`config.mk`:
```
export PLATFORM = ihp-sg13g2
export DESIGN_NAME = clkdiv_multi_flat
export DESIGN_NICKNAME = d
export VERILOG_FILES = /design/src/rtl/clkdiv_pkg.sv /design/src/rtl/clkdiv_if.sv /design/src/rtl/clkdiv_multi_channel.sv /design/src/rtl/clkdiv_multi.sv /design/src/flat_wrapper.sv
export SDC_FILE = /design/constraint.sdc
export NUM_CORES = 1
export LEC_CHECK = 0
export ABC_AREA = 1
export BUFFER_PORTS_ARGS = -buffer_cell sg13g2_buf_2
export CORE_MARGIN = 20
export CORE_UTILIZATION = 47
export CTS_CLUSTER_SIZE = 4
export DETAILED_ROUTE_END_ITERATION = 7
export PLACE_DENSITY = 0.64
export SLEW_MARGIN = 10
export SYNTH_ARGS = -nofsm -noshare
export SYNTH_HDL_FRONTEND = slang
export SYNTH_SLANG_ARGS = --single-unit
```
`constraint.sdc`:
```
create_clock -name clk -period 2.45 [get_ports clk]
set_input_delay 0.49 -clock clk [delete_from_list [all_inputs] [get_ports clk]]
set_output_delay 0.49 -clock clk [all_outputs]
set_load 0.02 [all_outputs]
```
`src/rtl/clkdiv_pkg.sv`:
```
// clkdiv_multi shared constants and helpers.
// Used by the channel, the top and the write-bus interface.
package clkdiv_pkg;

  localparam int CW_DEF = 32;
  localparam int unsigned DIV_DEF = 50000000;

  // Wide enough for any supported counter width.
  localparam int HW = 64;

  // A programmed half-period of zero behaves as one.
  function automatic logic [HW-1:0] heff(
    input logic [HW-1:0] x
  );
    return (x == '0) ? HW'(1) : x;
  endfunction

  // Width of the channel select field (at least one bit).
  function automatic int sel_w(input int n);
    return (n > 1) ? $clog2(n) : 1;
  endfunction

endpackage

```
`src/rtl/clkdiv_if.sv`:
```
// clkdiv_multi divisor write bus.
// master drives a write, slave (the divider) consumes it.
interface clkdiv_if
  import clkdiv_pkg::*;
#(
  parameter int NCH = 4,
  parameter int CW  = CW_DEF
);

  localparam int SW = sel_w(NCH);

  logic          div_wr;
  logic [SW-1:0] div_sel;
  logic [CW-1:0] div_data;

  modport master (
    output div_wr,
    output div_sel,
    output div_data
  );

  modport slave (
    input div_wr,
    input div_sel,
    input div_data
  );

endinterface

```
`src/rtl/clkdiv_multi_channel.sv`:
```
// clkdiv_multi single channel: counter, shadowed divisor.
// CLKDIV_SYNC_EN adds the phase-align input sync.
module clkdiv_channel
  import clkdiv_pkg::*;
#(
  parameter int            CW          = CW_DEF,
  parameter logic [CW-1:0] DEFAULT_DIV = CW'(DIV_DEF)
) (
  input  logic          clk,
  input  logic          rst,
  input  logic          en,
`ifdef CLKDIV_SYNC_EN
  input  logic          sync,
`endif
  input  logic          wr,
  input  logic [CW-1:0] data,
  output logic          clk_out,
  output logic          tick
);

  logic [CW-1:0] cnt;
  logic [CW-1:0] active;
  logic [CW-1:0] pending;
  logic [CW-1:0] h;
  logic          stop;
  logic          term;

  assign h = CW'(heff(HW'(active)));

`ifdef CLKDIV_SYNC_EN
  assign stop = !en || sync;
`else
  assign stop = !en;
`endif

  assign term = (cnt == h - CW'(1));

  // Pending divisor: written by the bus, read at reload.
  always_ff @(posedge clk or negedge rst) begin
    if (!rst) begin
      pending <= DEFAULT_DIV;
    end else if (wr) begin
      pending <= data;
    end
  end

  // Counter and output; the active divisor only
  // reloads at a terminal count or while held.
  always_ff @(posedge clk or negedge rst) begin
    if (!rst) begin
      cnt     <= '0;
      active  <= DEFAULT_DIV;
      clk_out <= 1'b0;
      tick    <= 1'b0;
    end else if (stop) begin
      cnt     <= '0;
      active  <= pending;
      clk_out <= 1'b0;
      tick    <= 1'b0;
    end else if (term) begin
      cnt     <= '0;
      active  <= pending;
      clk_out <= !clk_out;
      tick    <= !clk_out;
    end else begin
      cnt     <= cnt + CW'(1);
      tick    <= 1'b0;
    end
  end

endmodule

```
`src/rtl/clkdiv_multi.sv`:
```
// clkdiv_multi: NCH independent clock-enable dividers.
// Optional macro CLKDIV_SYNC_EN adds the sync input.
module clkdiv_multi
  import clkdiv_pkg::*;
#(
  parameter int          NCH         = 4,
  parameter int          CW          = CW_DEF,
  parameter int unsigned DEFAULT_DIV = DIV_DEF
) (
  input  logic           clk,
  input  logic           rst,
  input  logic [NCH-1:0] en,
`ifdef CLKDIV_SYNC_EN
  input  logic           sync,
`endif
  clkdiv_if.slave        bus,
  output logic [NCH-1:0] clk_out,
  output logic [NCH-1:0] tick
);

  localparam int SW = sel_w(NCH);

  logic [NCH-1:0] wr;

  // Steer the write to the addressed channel only;
  // selects past the last channel match nothing.
  always_comb begin
    wr = '0;
    for (int i = 0; i < NCH; i++) begin
      wr[i] = bus.div_wr && (bus.div_sel == SW'(i));
    end
  end

  for (genvar g = 0; g < NCH; g++) begin : g_ch
    clkdiv_channel #(
      .CW          (CW),
      .DEFAULT_DIV (CW'(DEFAULT_DIV))
    ) u_ch (
      .clk     (clk),
      .rst     (rst),
      .en      (en[g]),
`ifdef CLKDIV_SYNC_EN
      .sync    (sync),
`endif
      .wr      (wr[g]),
      .data    (bus.div_data),
      .clk_out (clk_out[g]),
      .tick    (tick[g])
    );
  end

endmodule

```
`src/flat_wrapper.sv`:
```
// flat-port wrapper written by rule: the top's interface ports become plain ports
module clkdiv_multi_flat import clkdiv_pkg::*;
#(
  parameter int          NCH         = 4,
  parameter int          CW          = CW_DEF,
  parameter int unsigned DEFAULT_DIV = DIV_DEF
)
  (clk, rst, en, clk_out, tick, bus_div_wr, bus_div_sel, bus_div_data);
  clkdiv_if #(.NCH(NCH), .CW(CW)) bus_i ();
  input  logic clk;
  input  logic rst;
  input  logic [NCH-1:0] en;
  output logic [NCH-1:0] clk_out;
  output logic [NCH-1:0] tick;
  input wire logic [$bits(bus_i.div_wr)-1:0] bus_div_wr;
  input wire logic [$bits(bus_i.div_sel)-1:0] bus_div_sel;
  input wire logic [$bits(bus_i.div_data)-1:0] bus_div_data;
  assign bus_i.div_wr = bus_div_wr;
  assign bus_i.div_sel = bus_div_sel;
  assign bus_i.div_data = bus_div_data;
  clkdiv_multi #(.NCH(NCH), .CW(CW), .DEFAULT_DIV(DEFAULT_DIV)) u_core (.clk(clk), .rst(rst), .en(en), .bus(bus_i), .clk_out(clk_out), .tick(tick));
endmodule
```
Word level (Yosys, flattened, before mapping):

Index checks and enable logic that the tools add are counted.

* input bits: 41
* register bits: 392

* add/sub/neg operators: 8
* reductions and logical operators: 13
* muxes and demuxes: 36
* equal/unequal tests: 11

Operators by type and width (number)
* $mux W32: 20
* $add A32 B1 Y32 const B: 4
* $eq A32 B32 Y1: 4
* $logic_not A32 Y1: 4
* $sub A32 B1 Y32 const B: 4
* $mux W1: 16
* $ne A2 B1 Y1 const B: 4
* $eq A2 B2 Y1 const B: 2
* $logic_and A1 B1 Y1: 4
* $logic_not A1 Y1: 4
* $eq A2 B1 Y1 const B: 1
* $logic_not A2 Y1: 1

Logic depth before layout (Yosys ltp):

Gate-level depths: netlist (run 1).

* depth after elaboration: 6
* depth in mapped cells: 32

By module:

From an unflattened synthesis (run 1), not the netlist that was laid out.

* cell total of the unflattened synthesis: 2256
* area total of the unflattened synthesis: 36142.8 µm²

Modules (own cells, without submodules)
* clkdiv_channel: sequential area each 4800.9 µm², times used 4, cells an instance 562, area an instance 9015.8 µm²
* clkdiv_multi: sequential area each 0.0 µm², times used 1, cells an instance 8, area an instance 79.8 µm²

Least setup slack after synthesis (run 1):

Ideal clock, no wire load.

* kind: register to register
* start point: register u_core.g_ch[3].u_ch.active[6]
* end point: register u_core.g_ch[3].u_ch.active[23]
* arrival: 2383 ps
* clock period less this slack: 2501 ps
* cell stages (with the launch flop): 30
* slack: -51 ps
* library setup time: 118 ps
* path through: dfrbpq_1 > buf_1 > nor2_1 > nand2_1 > nor2_1 > nand2_1 > nor2_1 > nor3_2 > nand4_1 > buf_2 > nor3_2 > nand4_1 > nor3_2 > nand3_1 > buf_2 > nor2_1 > nand3_1 > nand2_1 > xnor2_1 > nand2_1 > nor2_1 > nand2_1 > nor2_1 > nand2_1 > buf_4 > nand2_2 > buf_8 > buf_4 > nand2_1 > nand2_1

* longest elaborated chain between the ends: 5

RTL lines
* start, declared: RTL line clkdiv_multi_channel.sv:22 `logic [CW-1:0] active;`
* start signal, assigned: RTL line clkdiv_multi_channel.sv:57 `active <= pending;`
* start signal, assigned: RTL line clkdiv_multi_channel.sv:62 `active <= pending;`
* $logic_not A32 Y1: RTL line clkdiv_pkg.sv:15 `return (x == '0) ? HW'(1) : x;`
* $mux W32 (*): RTL line clkdiv_pkg.sv:15
* $sub A32 B1 Y32 (*): RTL line clkdiv_multi_channel.sv:36 `assign term = (cnt == h - CW'(1));`
* $eq A32 B32 Y1 (*): RTL line clkdiv_multi_channel.sv:36
* $ne A2 B1 Y1 (no source line) (*)

Mark *: on every way between the ends. The rest lies on a longest branch, timed or not.
A chain may end at the register's enable or synchronous reset.

Final worst setup path (run 1):

* start point: register u_core.g_ch[3].u_ch.active[26]
* end point: register u_core.g_ch[3].u_ch.active[11]

Same word-level chain as after synthesis.

==> results of run 1 <==
-- power by group through the flow --
stage	Sequential, mW	Clock, mW	Combinational, mW
final	9.81	10.3	2.23
after global routing	9.86	10.6	2.47
after CTS	9.79	10.3	2.12
after detailed placement	9.82	0	1.99
after global placement	9.81	0	1.95
after floorplan	9.75	0	1.21
-- state kept, by name (all words and copies together), names as in the netlist --
name and flops:
u_core.g_ch.u_ch.clk_out 4, u_core.g_ch.u_ch.pending 128, u_core.g_ch.u_ch.tick 4, u_core.g_ch.u_ch.cnt 128
u_core.g_ch.u_ch.active 128
-- worst max-delay path: stages (launching register included) --
cell and delay (ns):
dfrbpq_1 0.21, nor2_1 0.07, nand2_1 0.07, nor2_1 0.06, nand2_2 0.04, nor2_2 0.03
nor3_2 0.08, nand4_1 0.10, buf_2 0.11, nor3_2 0.09, nand4_1 0.19, nor3_2 0.15
nand4_1 0.18, buf_2 0.12, nor3_2 0.13, nand4_1 0.15, buf_1 0.10, buf_1 0.06
nand3_1 0.05, nand2_2 0.06, nor2_2 0.08, nand2_2 0.09, nand2_2 0.08, buf_8 0.13
buf_8 0.08, nand2_2 0.06, nand2_2 0.04
-- repair_timing --
| item | CTS | global route |
|---|---|---|
| gates resized for setup | 184 | 193 |
| setup buffers | 54 | 39 |
| pin swaps | 101 | 88 |
| endpoints found under the setup margin | 263 | 264 |
-- cell type report --
class / count / area (sq um) / area share, %
inverter: 251 / 1410 / 2.75
clock buffer: 129 / 5850 / 11.5
sequential: 392 / 19200 / 37.7
multi-input combinational: 1819 / 17200 / 33.8
timing repair buffer: 752 / 7330 / 14.4
-- worst max-delay path by stage --
| stage | endpoint | slack, ns | start |
|---|---|---|---|
| floorplan | u_core.g_ch[3].u_ch.cnt[31]$_DFF_PN0_ | -0.04 | u_core.g_ch[3].u_ch.cnt[0]$_DFF_PN0_ |
| global placement | u_core.g_ch[0].u_ch.active[31]$_DFFE_PN0P_ | -0.27 | u_core.g_ch[0].u_ch.active[21]$_DFFE_PN1P_ |
| detailed placement | u_core.g_ch[0].u_ch.active[31]$_DFFE_PN0P_ | -0.33 | u_core.g_ch[0].u_ch.active[2]$_DFFE_PN0P_ |
| CTS | u_core.g_ch[2].u_ch.active[13]$_DFFE_PN1P_ | -0.27 | u_core.g_ch[2].u_ch.active[7]$_DFFE_PN1P_ |
| global route | u_core.g_ch[3].u_ch.cnt[6]$_DFF_PN0_ | -0.56 | u_core.g_ch[3].u_ch.active[1]$_DFFE_PN0P_ |
| finish | u_core.g_ch[3].u_ch.active[11]$_DFFE_PN0P_ | -0.31 | u_core.g_ch[3].u_ch.active[26]$_DFFE_PN0P_ |
-- synth_stat cells, types with 36 or more instances --
cell type    n  area share [%]
nand2_1    671              13
dfrbpq_1   392              50
nor2_1     262             5.0
inv_1      246             3.5
nand3_1    224             5.3
nor3_1     154             3.7
o21ai_1    151             3.6
xnor2_1    102             3.9
buf_1       91             1.7
nand2_2     44             1.3
buf_2       36            0.86
nand4_1     36             1.0
-- metrics by stage --
stage                     hold slack [ns]  cell area (sq um)  TNS [ns]  power [mW]
final                               0.280              51000    -37.06        22.3
after global routing                0.300              51000    -97.13        23.0
after CTS                           0.269              49600    -31.62        22.2
after detailed placement            0.274              42400    -51.45        11.8
after global placement              0.274              42400    -37.58        11.8
after floorplan                     0.265              38400    -0.950        11.0
-- routing by layer --
| layer | vias to the layer above | part of all wire (%) | global-route usage (%) |
|---|---|---|---|
| Metal5 | - | 0.24 | 0 |
| Metal4 | 4 | 3.1 | 0.0201 |
| Metal3 | 390 | 41 | 14.6 |
| Metal2 | 8622 | 56 | 24.7 |
| Metal1 | 10100 | - | - |
-- logic make-up (layout without fill, tap and decap cells) --
logic type	Yosys count	in the layout	synth area share (%)
simple gates	1524	1524	33.0
xor+xnor	125	125	4.76
buf+inv	409	1132	7.76
compound gates	170	170	4.07
flops	392	392	50.4
==> impl_metrics.json, run 1 <==
{
  "drv_fanout": 1,
  "reg2reg_to": "u_core.g_ch[3].u_ch.active[11]$_DFFE_PN0P_",
  "syn_nets": 2661,
  "io_buffer_count": 48,
  "p_sw_mw": 4.24,
  "gp_congestion": 0.498,
  "grt_overflow": 0,
  "wl_per_cell_microns": 23.7,
  "tightest_slew_ns": 0.407,
  "drcViolationCount": 0,
  "ys_warn_count": 1,
  "grt_max_degree": 17,
  "fmax_mhz": 362,
  "ir_drop_v": 0.00754,
  "critPathMaxFanout": 8,
  "synthCells": 2620,
  "setup_violations": 255,
  "antenna_found_initial": 0,
  "rows": 74,
  "combPwrFrac_pct": 10.0,
  "via_count": 19100,
  "cap_violations": 0,
  "wl_metal3_microns": 32600,
  "grtUsageTotal_pct": 9.59,
  "final_common_cell": "buf_1",
  "start_kind": "register",
  "numCtsBuffers": 115,
  "first_global_vias": 19000,
  "top_level_ports": 49,
  "min_to": "u_core.g_ch[1].u_ch.active[17]$_DFFE_PN1P_",
  "violations": "fanout limit, setup timing",
  "clock_path_buffers": 3,
  "cts-root-buf": "buf_16",
  "synth_cell_types": 29,
  "clock-sinks": 392,
  "path_clk_slew_ns": 0.02,
  "antenna_cells": 0,
  "min_from": "u_core.g_ch[1].u_ch.pending[17]$_DFFE_PN1P_",
  "post-route-util_pct": 64.2,
  "wl_metal2_microns": 44100,
  "vias_per_cell": 5.71,
  "area_growth_pct": 34.0,
  "drtIter0Drc": 930,
  "yosys_register_bits": 392,
  "finalClockSkew_ns": 0.0125,
  "finalCriticalPeriod_ns": 2.76,
  "routed_wl_microns": 79300,
  "num-fill-cells": 3915,
  "final_cells": 3343,
  "synth_area_sq_mm": 0.0381,
  "drtPass1Iterations": 5,
  "holdPathStages": 2,
  "rr_startpoint": "u_core.g_ch[3].u_ch.active[26]$_DFFE_PN0P_",
  "pre_cts_slack_ns": -0.331,
  "rsz0062_at_grt": "yes",
  "dieArea_sq_mm": 0.105,
  "hp-class": "register to register",
  "drt.antenna.violating_nets": 0,
  "start_util_pct": 47.9,
  "leakage_nw": 2180,
  "p_per_area_mw_per_mm2": 438,
  "cts_tree": "built",
  "seqPwrFrac_pct": 43.9,
  "drive_gt1_share_pct": 21.4,
  "die_h_microns": 325,
  "die_x_microns": 325,
  "slew_violations": 0,
  "status": "finished with violations",
  "cts_hold_buf": 0,
  "cts_max_level": 4,
  "core_sq_mm": 0.0795,
  "hold_viol": 0,
  "r2r_slack_ns": -0.31,
  "reg2regPathDepth": 26,
  "mostFrequentLayoutCells": "buf_1 (586), nand2_1 (496), dfrbpq_1 (383)",
  "worst_slack_ns": -0.312,
  "endpoint_kind": "register",
  "dpl.hpwl_microns": 57700,
  "timing.final.crit_share_pct": 113,
  "p_int_mw": 18.1,
  "syn_avg_cell_area_sq_um": 14.5,
  "ys.flop_type": "dfrbpq_1",
  "crit_type": "register to register",
  "cp.required_ns": 2.66,
  "dp_cells": 3137,
  "nets": 3372,
  "switching_share_pct": 19.0,
  "critPathArrivalTime_ns": 2.97,
  "wl_metal4_microns": 2430,
  "power_frac_clock_pct": 46.1,
  "grt_pass1_wl_microns": 123000,
  "insertion_delay_ns": 0.34,
  "seq_area_frac_synth_pct": 50.4,
  "tap_cells": 0,
  "relSlewSlack_pct": 83.8
}
Power figures use the tool's default switching activity.
==> inputs of run 2 (changes only) <==
ABC_AREA = not set   (was 1)
BUFFER_PORTS_ARGS = not set   (was -buffer_cell sg13g2_buf_2)
DONT_BUFFER_PORTS = 1   (was not set)
PLACE_DENSITY = 0.63   (was 0.64)
==> impl_metrics.json, run 2 <==
{
  "status": "finished with violations",
  "worst_slack_ns": 0.0408,
  "use_metal2_pct": 20.8,
  "dieArea_sq_mm": 0.112,
  "drtPass1Iterations": 4,
  "drcViolationCount": 0,
  "finalCriticalPeriod_ns": 2.41,
  "synthCells": 2358,
  "syn_nets": 2399,
  "combPwrFrac_pct": 9.1,
  "rows": 77,
  "final_common_cell": "dfrbpq_1",
  "nets": 2483,
  "drtIter0Drc": 961,
  "rr_startpoint": "u_core.g_ch[1].u_ch.active[2]$_DFFE_PN0P_",
  "cts_hold_buf": 0,
  "switching_share_pct": 18.3,
  "gp_congestion": 0.523,
  "leakage_nw": 2820,
  "grtUsageTotal_pct": 8.68,
  "grt.busiest_layer": "Metal2",
  "numCtsBuffers": 115,
  "pre_cts_slack_ns": -0.0180,
  "p_int_mw": 18.4,
  "drt.antenna.violating_nets": 0,
  "antenna_cells": 0,
  "ir_drop_v": 0.0144,
  "setup_violations": 0,
  "grt_pass1_wl_microns": 115000,
  "via_count": 16700,
  "reg2regPathDepth": 13,
  "clock-sinks": 392,
  "syn_avg_cell_area_sq_um": 17.3,
  "tap_cells": 0,
  "ys_warn_count": 1,
  "seq_area_frac_synth_pct": 47.1,
  "holdPathStages": 1,
  "hp-class": "primary input to register",
  "relSlewSlack_pct": 64.7,
  "vias_per_cell": 6.79,
  "grt_max_degree": 393,
  "min_from": "bus_div_data[15]",
  "dpl.hpwl_microns": 54600,
  "reg_top3": "u_core.g_ch.u_ch.active (128), u_core.g_ch.u_ch.cnt (128), u_core.g_ch.u_ch.pending (128)",
  "crit_type": "register to register",
  "post-synth-top-count-cell": "dfrbpq_1",
  "critical_path_buf_inv_count": 4,
  "rsz0062_at_grt": "yes",
  "wl_per_cell_microns": 31.3,
  "place_area_sq_mm": 0.0396,
  "routed_wl_microns": 76700,
  "hold_viol": 0,
  "start_util_pct": 47.6,
  "ys.flop_type": "dfrbpq_1",
  "grtUsagemetal4_pct": 0.330,
  "cts_max_level": 4,
  "synth.area.top_cells": "dfrbpq_1 (47%), mux2_1 (9.9%), xnor2_1 (5.1%), buf_1 (3.8%), nor2_1 (3.7%)",
  "stdcell_area_sq_mm": 0.0464,
  "p_per_area_mw_per_mm2": 485,
  "critPathArrivalTime_ns": 2.62,
  "path_clk_slew_ns": 0.02,
  "synth_top_cell_by_area": "dfrbpq_1",
  "slowest_delay_ns": 0.22,
  "drive_gt1_share_pct": 10.1,
  "reg2reg_to": "u_core.g_ch[1].u_ch.active[19]$_DFFE_PN1P_",
  "p_sw_mw": 4.12,
  "die_h_microns": 335,
  "antenna_found_initial": 0,
  "netlist.area_leader.share_pct": 47.1,
  "power_frac_clock_pct": 45.5,
  "seqPwrFrac_pct": 45.4,
  "top_level_ports": 49,
  "cp.required_ns": 2.67,
  "start_kind": "register",
  "first_global_vias": 16400,
  "cp_cell_sequence": "or3_1 > nor3_2 > buf_2 > nand3_1 > buf_2 > o21ai_1 > xnor2_1 > nor4_2 > nand4_1 > o21ai_1 > buf_4 > buf_4 > mux2_1",
  "crit_family": "simple AND/OR/NAND/NOR gates",
  "min_to": "u_core.g_ch[3].u_ch.pending[15]$_DFFE_PN1P_",
  "use_metal3_pct": 14.3,
  "die_x_microns": 335,
  "timing.final.crit_share_pct": 98.3,
  "finalClockSkew_ns": 0.0166,
  "cts_tree": "built",
  "cap_violations": 0,
  "r2r_slack_ns": 0.04,
  "yosys_register_bits": 392,
  "critPathMaxFanout": 8,
  "area_growth_pct": 13.9,
  "holdWs_ns": 0.240,
  "synthTopCellsByCount": "dfrbpq_1 (392), mux2_1 (223), buf_1 (215), nor2_1 (208), xnor2_1 (143)",
  "tightest_slew_ns": 0.885,
  "synth_cell_types": 34,
  "core_sq_mm": 0.0856,
  "drv_fanout": 1,
  "synth_area_sq_mm": 0.0408,
  "critical-path-slowest-cell": "dfrbpq_2",
  "endpoint_kind": "register",
  "insertion_delay_ns": 0.34,
  "mostFrequentLayoutCells": "dfrbpq_1 (387), buf_1 (240), mux2_1 (223)",
  "slew_violations": 0,
  "clock_path_buffers": 3,
  "grt_overflow": 0,
  "violations": "fanout limit",
  "fmax_mhz": 415,
  "io_buffer_count": 0,
  "cts-root-buf": "buf_16"
}
-- run 2: changes by cell type in the layout (fill, tap and decap cells not counted), sizes merged, moves of 38 or more --
cell,change
and2,+42
buf,-459
inv,-183
mux2,+243
nand2,-576
nand3,-139
nand4,+38
nor2,-87
nor3,-100
nor4,+57
o21ai,-47
xnor2,+41
xor2,+73
-- run 2: repair_timing --
item	CTS	global route
pin swaps	5	42
setup buffers	4	76
endpoints found under the setup margin	69	229
resized for setup	3	60
-- run 2: area by class of cell --
cell class              instances  area, sq um
multi-input cells            1572        18400
flip-flops and latches        392        19200
clock buffers                 129         5850
repair buffers                293         2600
inverters                      68          370
fillers                      4403        39200
-- run 2: worst max-delay path by stage --
stage                                               start                                         end  slack, ns  cells after the start
5_1_grt        u_core.g_ch[1].u_ch.active[14]$_DFFE_PN1P_  u_core.g_ch[1].u_ch.active[17]$_DFFE_PN1P_      -0.11                     12
3_3_place_gp    u_core.g_ch[1].u_ch.active[2]$_DFFE_PN0P_  u_core.g_ch[1].u_ch.active[19]$_DFFE_PN1P_      -0.06                     12
2_1_floorplan   u_core.g_ch[0].u_ch.active[1]$_DFFE_PN0P_  u_core.g_ch[0].u_ch.active[10]$_DFFE_PN0P_       0.25                     15
6_report        u_core.g_ch[1].u_ch.active[2]$_DFFE_PN0P_  u_core.g_ch[1].u_ch.active[19]$_DFFE_PN1P_       0.04                     13
4_1_cts        u_core.g_ch[0].u_ch.active[16]$_DFFE_PN0P_   u_core.g_ch[0].u_ch.active[3]$_DFFE_PN0P_      0.003                     12
3_5_place_dp    u_core.g_ch[0].u_ch.active[2]$_DFFE_PN0P_   u_core.g_ch[0].u_ch.active[6]$_DFFE_PN0P_      -0.02                     12
-- run 2: kinds of logic after synthesis --
logic type | after synthesis | share of synthesized area [%]
and+or+nand+nor | 908 | 20.7
xor gates and xnor gates | 239 | 8.51
muxes | 243 | 10.9
buffers and inverters | 394 | 8.32
DFF | 392 | 47.1
AOI/OAI and AO/OA | 182 | 4.48
-- run 2: worst reg2reg max path: cells and delay by family (launching register included) --
| family | cells | stage delay [ns] |
|---|---|---|
| compound gates | 2 | 0.32 |
| xor+xnor | 1 | 0.17 |
| buf+inv | 4 | 0.59 |
| flops | 1 | 0.22 |
| mux | 1 | 0.17 |
| simple gates | 5 | 0.83 |
-- run 2: power groups by stage --
stage	clock, mW	sequential (mW)	combinational (mW)
finish	10.3	10.2	2.05
detailed placement	0	10.2	1.95
CTS	10.3	10.2	1.97
global route	10.6	10.3	2.24
floorplan	0	9.93	1.83
global placement	0	10.3	1.91
-- run 2: metal layers --
| layer | part of all wire [%] | wire length, microns | up-vias |
|---|---|---|---|
| Metal2 | 51 | 39300 | 7706 |
| Metal1 | - | - | 8432 |
| Metal3 | 44 | 34100 | 509 |
| Metal4 | 4.2 | 3200 | 24 |
| Metal5 | 0.16 | 123 | - |
-- run 2: per-stage QoR --
| stage | utilization (%) | total power, mW | std cells | setup TNS [ns] |
|---|---|---|---|---|
| 4_1_cts | 53.1 | 22.5 | 2380 | 0 |
| 3_5_place_dp | 46.2 | 12.2 | 2247 | -0.139 |
| 2_1_floorplan | - | 11.8 | 2358 | 0 |
| 3_3_place_gp | 46.2 | 12.2 | 2247 | -1.23 |
| 5_1_grt | 54.2 | 23.2 | 2454 | -4.57 |
| 6_report | 54.2 | 22.5 | 2454 | 0 |
==> inputs of run 3 (changes only) <==
--- a/config.mk
+++ b/config.mk
@@ -6,10 +6,10 @@
 export NUM_CORES = 1
 export LEC_CHECK = 0
+export BUFFER_PORTS_ARGS = -buffer_cell sg13g2_buf_2
 export CORE_MARGIN = 20
 export CORE_UTILIZATION = 47
 export CTS_CLUSTER_SIZE = 4
 export DETAILED_ROUTE_END_ITERATION = 7
-export DONT_BUFFER_PORTS = 1
-export PLACE_DENSITY = 0.63
+export PLACE_DENSITY = 0.64
 export SLEW_MARGIN = 10
 export SYNTH_ARGS = -nofsm -noshare
==> constraint.sdc (replaced) <==
create_clock -name clk -period 2.45 [get_ports clk]
set_input_delay 0.49 -clock clk [delete_from_list [all_inputs] [get_ports clk]]
set_output_delay 0.49 -clock clk [all_outputs]
set_load 0.05 [all_outputs]
==> impl_metrics.json, run 3 (synthesized netlist as in run 2, its figures left out) <==
{
  "status": "finished with violations",
  "violations": "fanout limit",
  "gp_congestion": 0.522,
  "endpoint_kind": "register",
  "io_buffer_count": 48,
  "place_area_sq_mm": 0.0406,
  "final_common_cell": "dfrbpq_1",
  "tap_cells": 0,
  "insertion_delay_ns": 0.33,
  "grt_overflow": 0,
  "r2r_slack_ns": 0.08,
  "p_per_area_mw_per_mm2": 480,
  "grtUsageTotal_pct": 8.96,
  "fmax_mhz": 422,
  "routed_wl_microns": 79100,
  "top_level_ports": 49,
  "grt_pass1_wl_microns": 120000,
  "grt_max_degree": 17,
  "antenna_found_initial": 0,
  "cts_max_level": 4,
  "timing.final.crit_share_pct": 96.7,
  "wl_per_cell_microns": 30.9,
  "mostFrequentLayoutCells": "dfrbpq_1 (390), buf_1 (277), mux2_1 (223)",
  "finalClockSkew_ns": 0.0104,
  "hold_viol": 0,
  "first_global_vias": 17100,
  "cp.required_ns": 2.66,
  "die_h_microns": 335,
  "leakage_nw": 2770,
  "start_kind": "register",
  "hp-class": "register to register",
  "cts-root-buf": "buf_16",
  "numCtsBuffers": 115,
  "cap_violations": 0,
  "clock_path_buffers": 3,
  "cts_hold_buf": 0,
  "die_x_microns": 335,
  "antenna_cells": 0,
  "finalCriticalPeriod_ns": 2.37,
  "setup_violations": 0,
  "rows": 77,
  "drtIter0Drc": 912,
  "drcViolationCount": 0,
  "relSlewSlack_pct": 77.6,
  "via_count": 17100,
  "start_util_pct": 47.6,
  "stdcell_area_sq_mm": 0.0473,
  "drt.antenna.violating_nets": 0,
  "cts_tree": "built",
  "drv_fanout": 1,
  "critPathArrivalTime_ns": 2.58,
  "clock-sinks": 392,
  "path_clk_slew_ns": 0.02,
  "dieArea_sq_mm": 0.112,
  "area_growth_pct": 16.1,
  "critPathMaxFanout": 8,
  "reg_top3": "u_core.g_ch.u_ch.active (128), u_core.g_ch.u_ch.cnt (128), u_core.g_ch.u_ch.pending (128)",
  "ir_drop_v": 0.0235,
  "slew_violations": 0,
  "vias_per_cell": 6.69,
  "nets": 2587,
  "crit_type": "register to register",
  "core_sq_mm": 0.0856,
  "power_mw": 22.7,
  "tightest_slew_ns": 0.562,
  "drtPass1Iterations": 5,
  "drive_gt1_share_pct": 12.3,
  "dpl.hpwl_microns": 58900
}
==> run 3: power breakdown <==
part	switching (mW)	internal (mW)
clock	2.67	7.60
sequential	0.496	9.72
combinational	1.14	1.10
==> run 3: worst paths after layout <==
check	startpoint	depth (start not counted)	end
worst max-delay path	u_core.g_ch[0].u_ch.active[2]$_DFFE_PN0P_	15	u_core.g_ch[0].u_ch.cnt[17]$_DFF_PN0_
worst min register to register	u_core.g_ch[3].u_ch.pending[13]$_DFFE_PN1P_	2	u_core.g_ch[3].u_ch.pending[13]$_DFFE_PN1P_
worst max register to register	u_core.g_ch[0].u_ch.active[2]$_DFFE_PN0P_	15	u_core.g_ch[0].u_ch.cnt[17]$_DFF_PN0_
max in group asynchronous	rst	4	u_core.g_ch[2].u_ch.pending[25]$_DFFE_PN1P_
worst min-delay path	u_core.g_ch[3].u_ch.pending[13]$_DFFE_PN1P_	2	u_core.g_ch[3].u_ch.pending[13]$_DFFE_PN1P_
min in group asynchronous	rst	2	u_core.g_ch[1].u_ch.active[5]$_DFFE_PN0P_
==> run 3: per-layer routing <==
layer   vias up  wire [microns]  track usage [%]
Metal1     8641               -                -
Metal2     7908           41100             21.7
Metal3      552           35100             14.6
Metal4        6            2910            0.193
Metal5        -              20                0
==> run 3: stage by stage <==
stage | instances | util [%] | setup slack (ns) | setup TNS, ns | hold WS, ns
final | 2558 | 55.3 | 0.0806 | 0 | 0.280
after global routing | 2558 | 55.3 | -0.0647 | -1.83 | 0.292
after CTS | 2494 | 54.3 | 0.00708 | 0 | 0.284
after detailed placement | 2361 | 47.4 | -0.0204 | -0.102 | 0.277
after global placement | 2361 | 47.4 | 0.00753 | 0 | 0.273
after floorplan | 2358 | - | 0.245 | 0 | 0.262
==> run 3: layout make-up <==
cell class	instances	area, sq um
inverter	68	370
clock buffer	129	5850
fill	4396	38300
multi-input combinational	1572	18400
sequential	392	19200
timing repair buffer	397	3460
==> run 3: worst max-delay path, stage by stage, from the launching register on <==
cell and delay, ns:
dfrbpq_1 0.22, or4_1 0.27, nor3_2 0.14, buf_8 0.12, nand4_1 0.12, buf_2 0.12
mux2_1 0.14, a221oi_1 0.09, nor4_2 0.18, nand4_1 0.20, o21ai_1 0.17, buf_1 0.10
buf_2 0.11, buf_4 0.13, buf_4 0.12, nor2_1 0.04
==> run 3: repair_timing <==
item	4_1_cts	5_1_grt
setup buffers	4	65
pin swaps	2	38
setup endpoints to repair	25	247
gates resized for setup	1	48
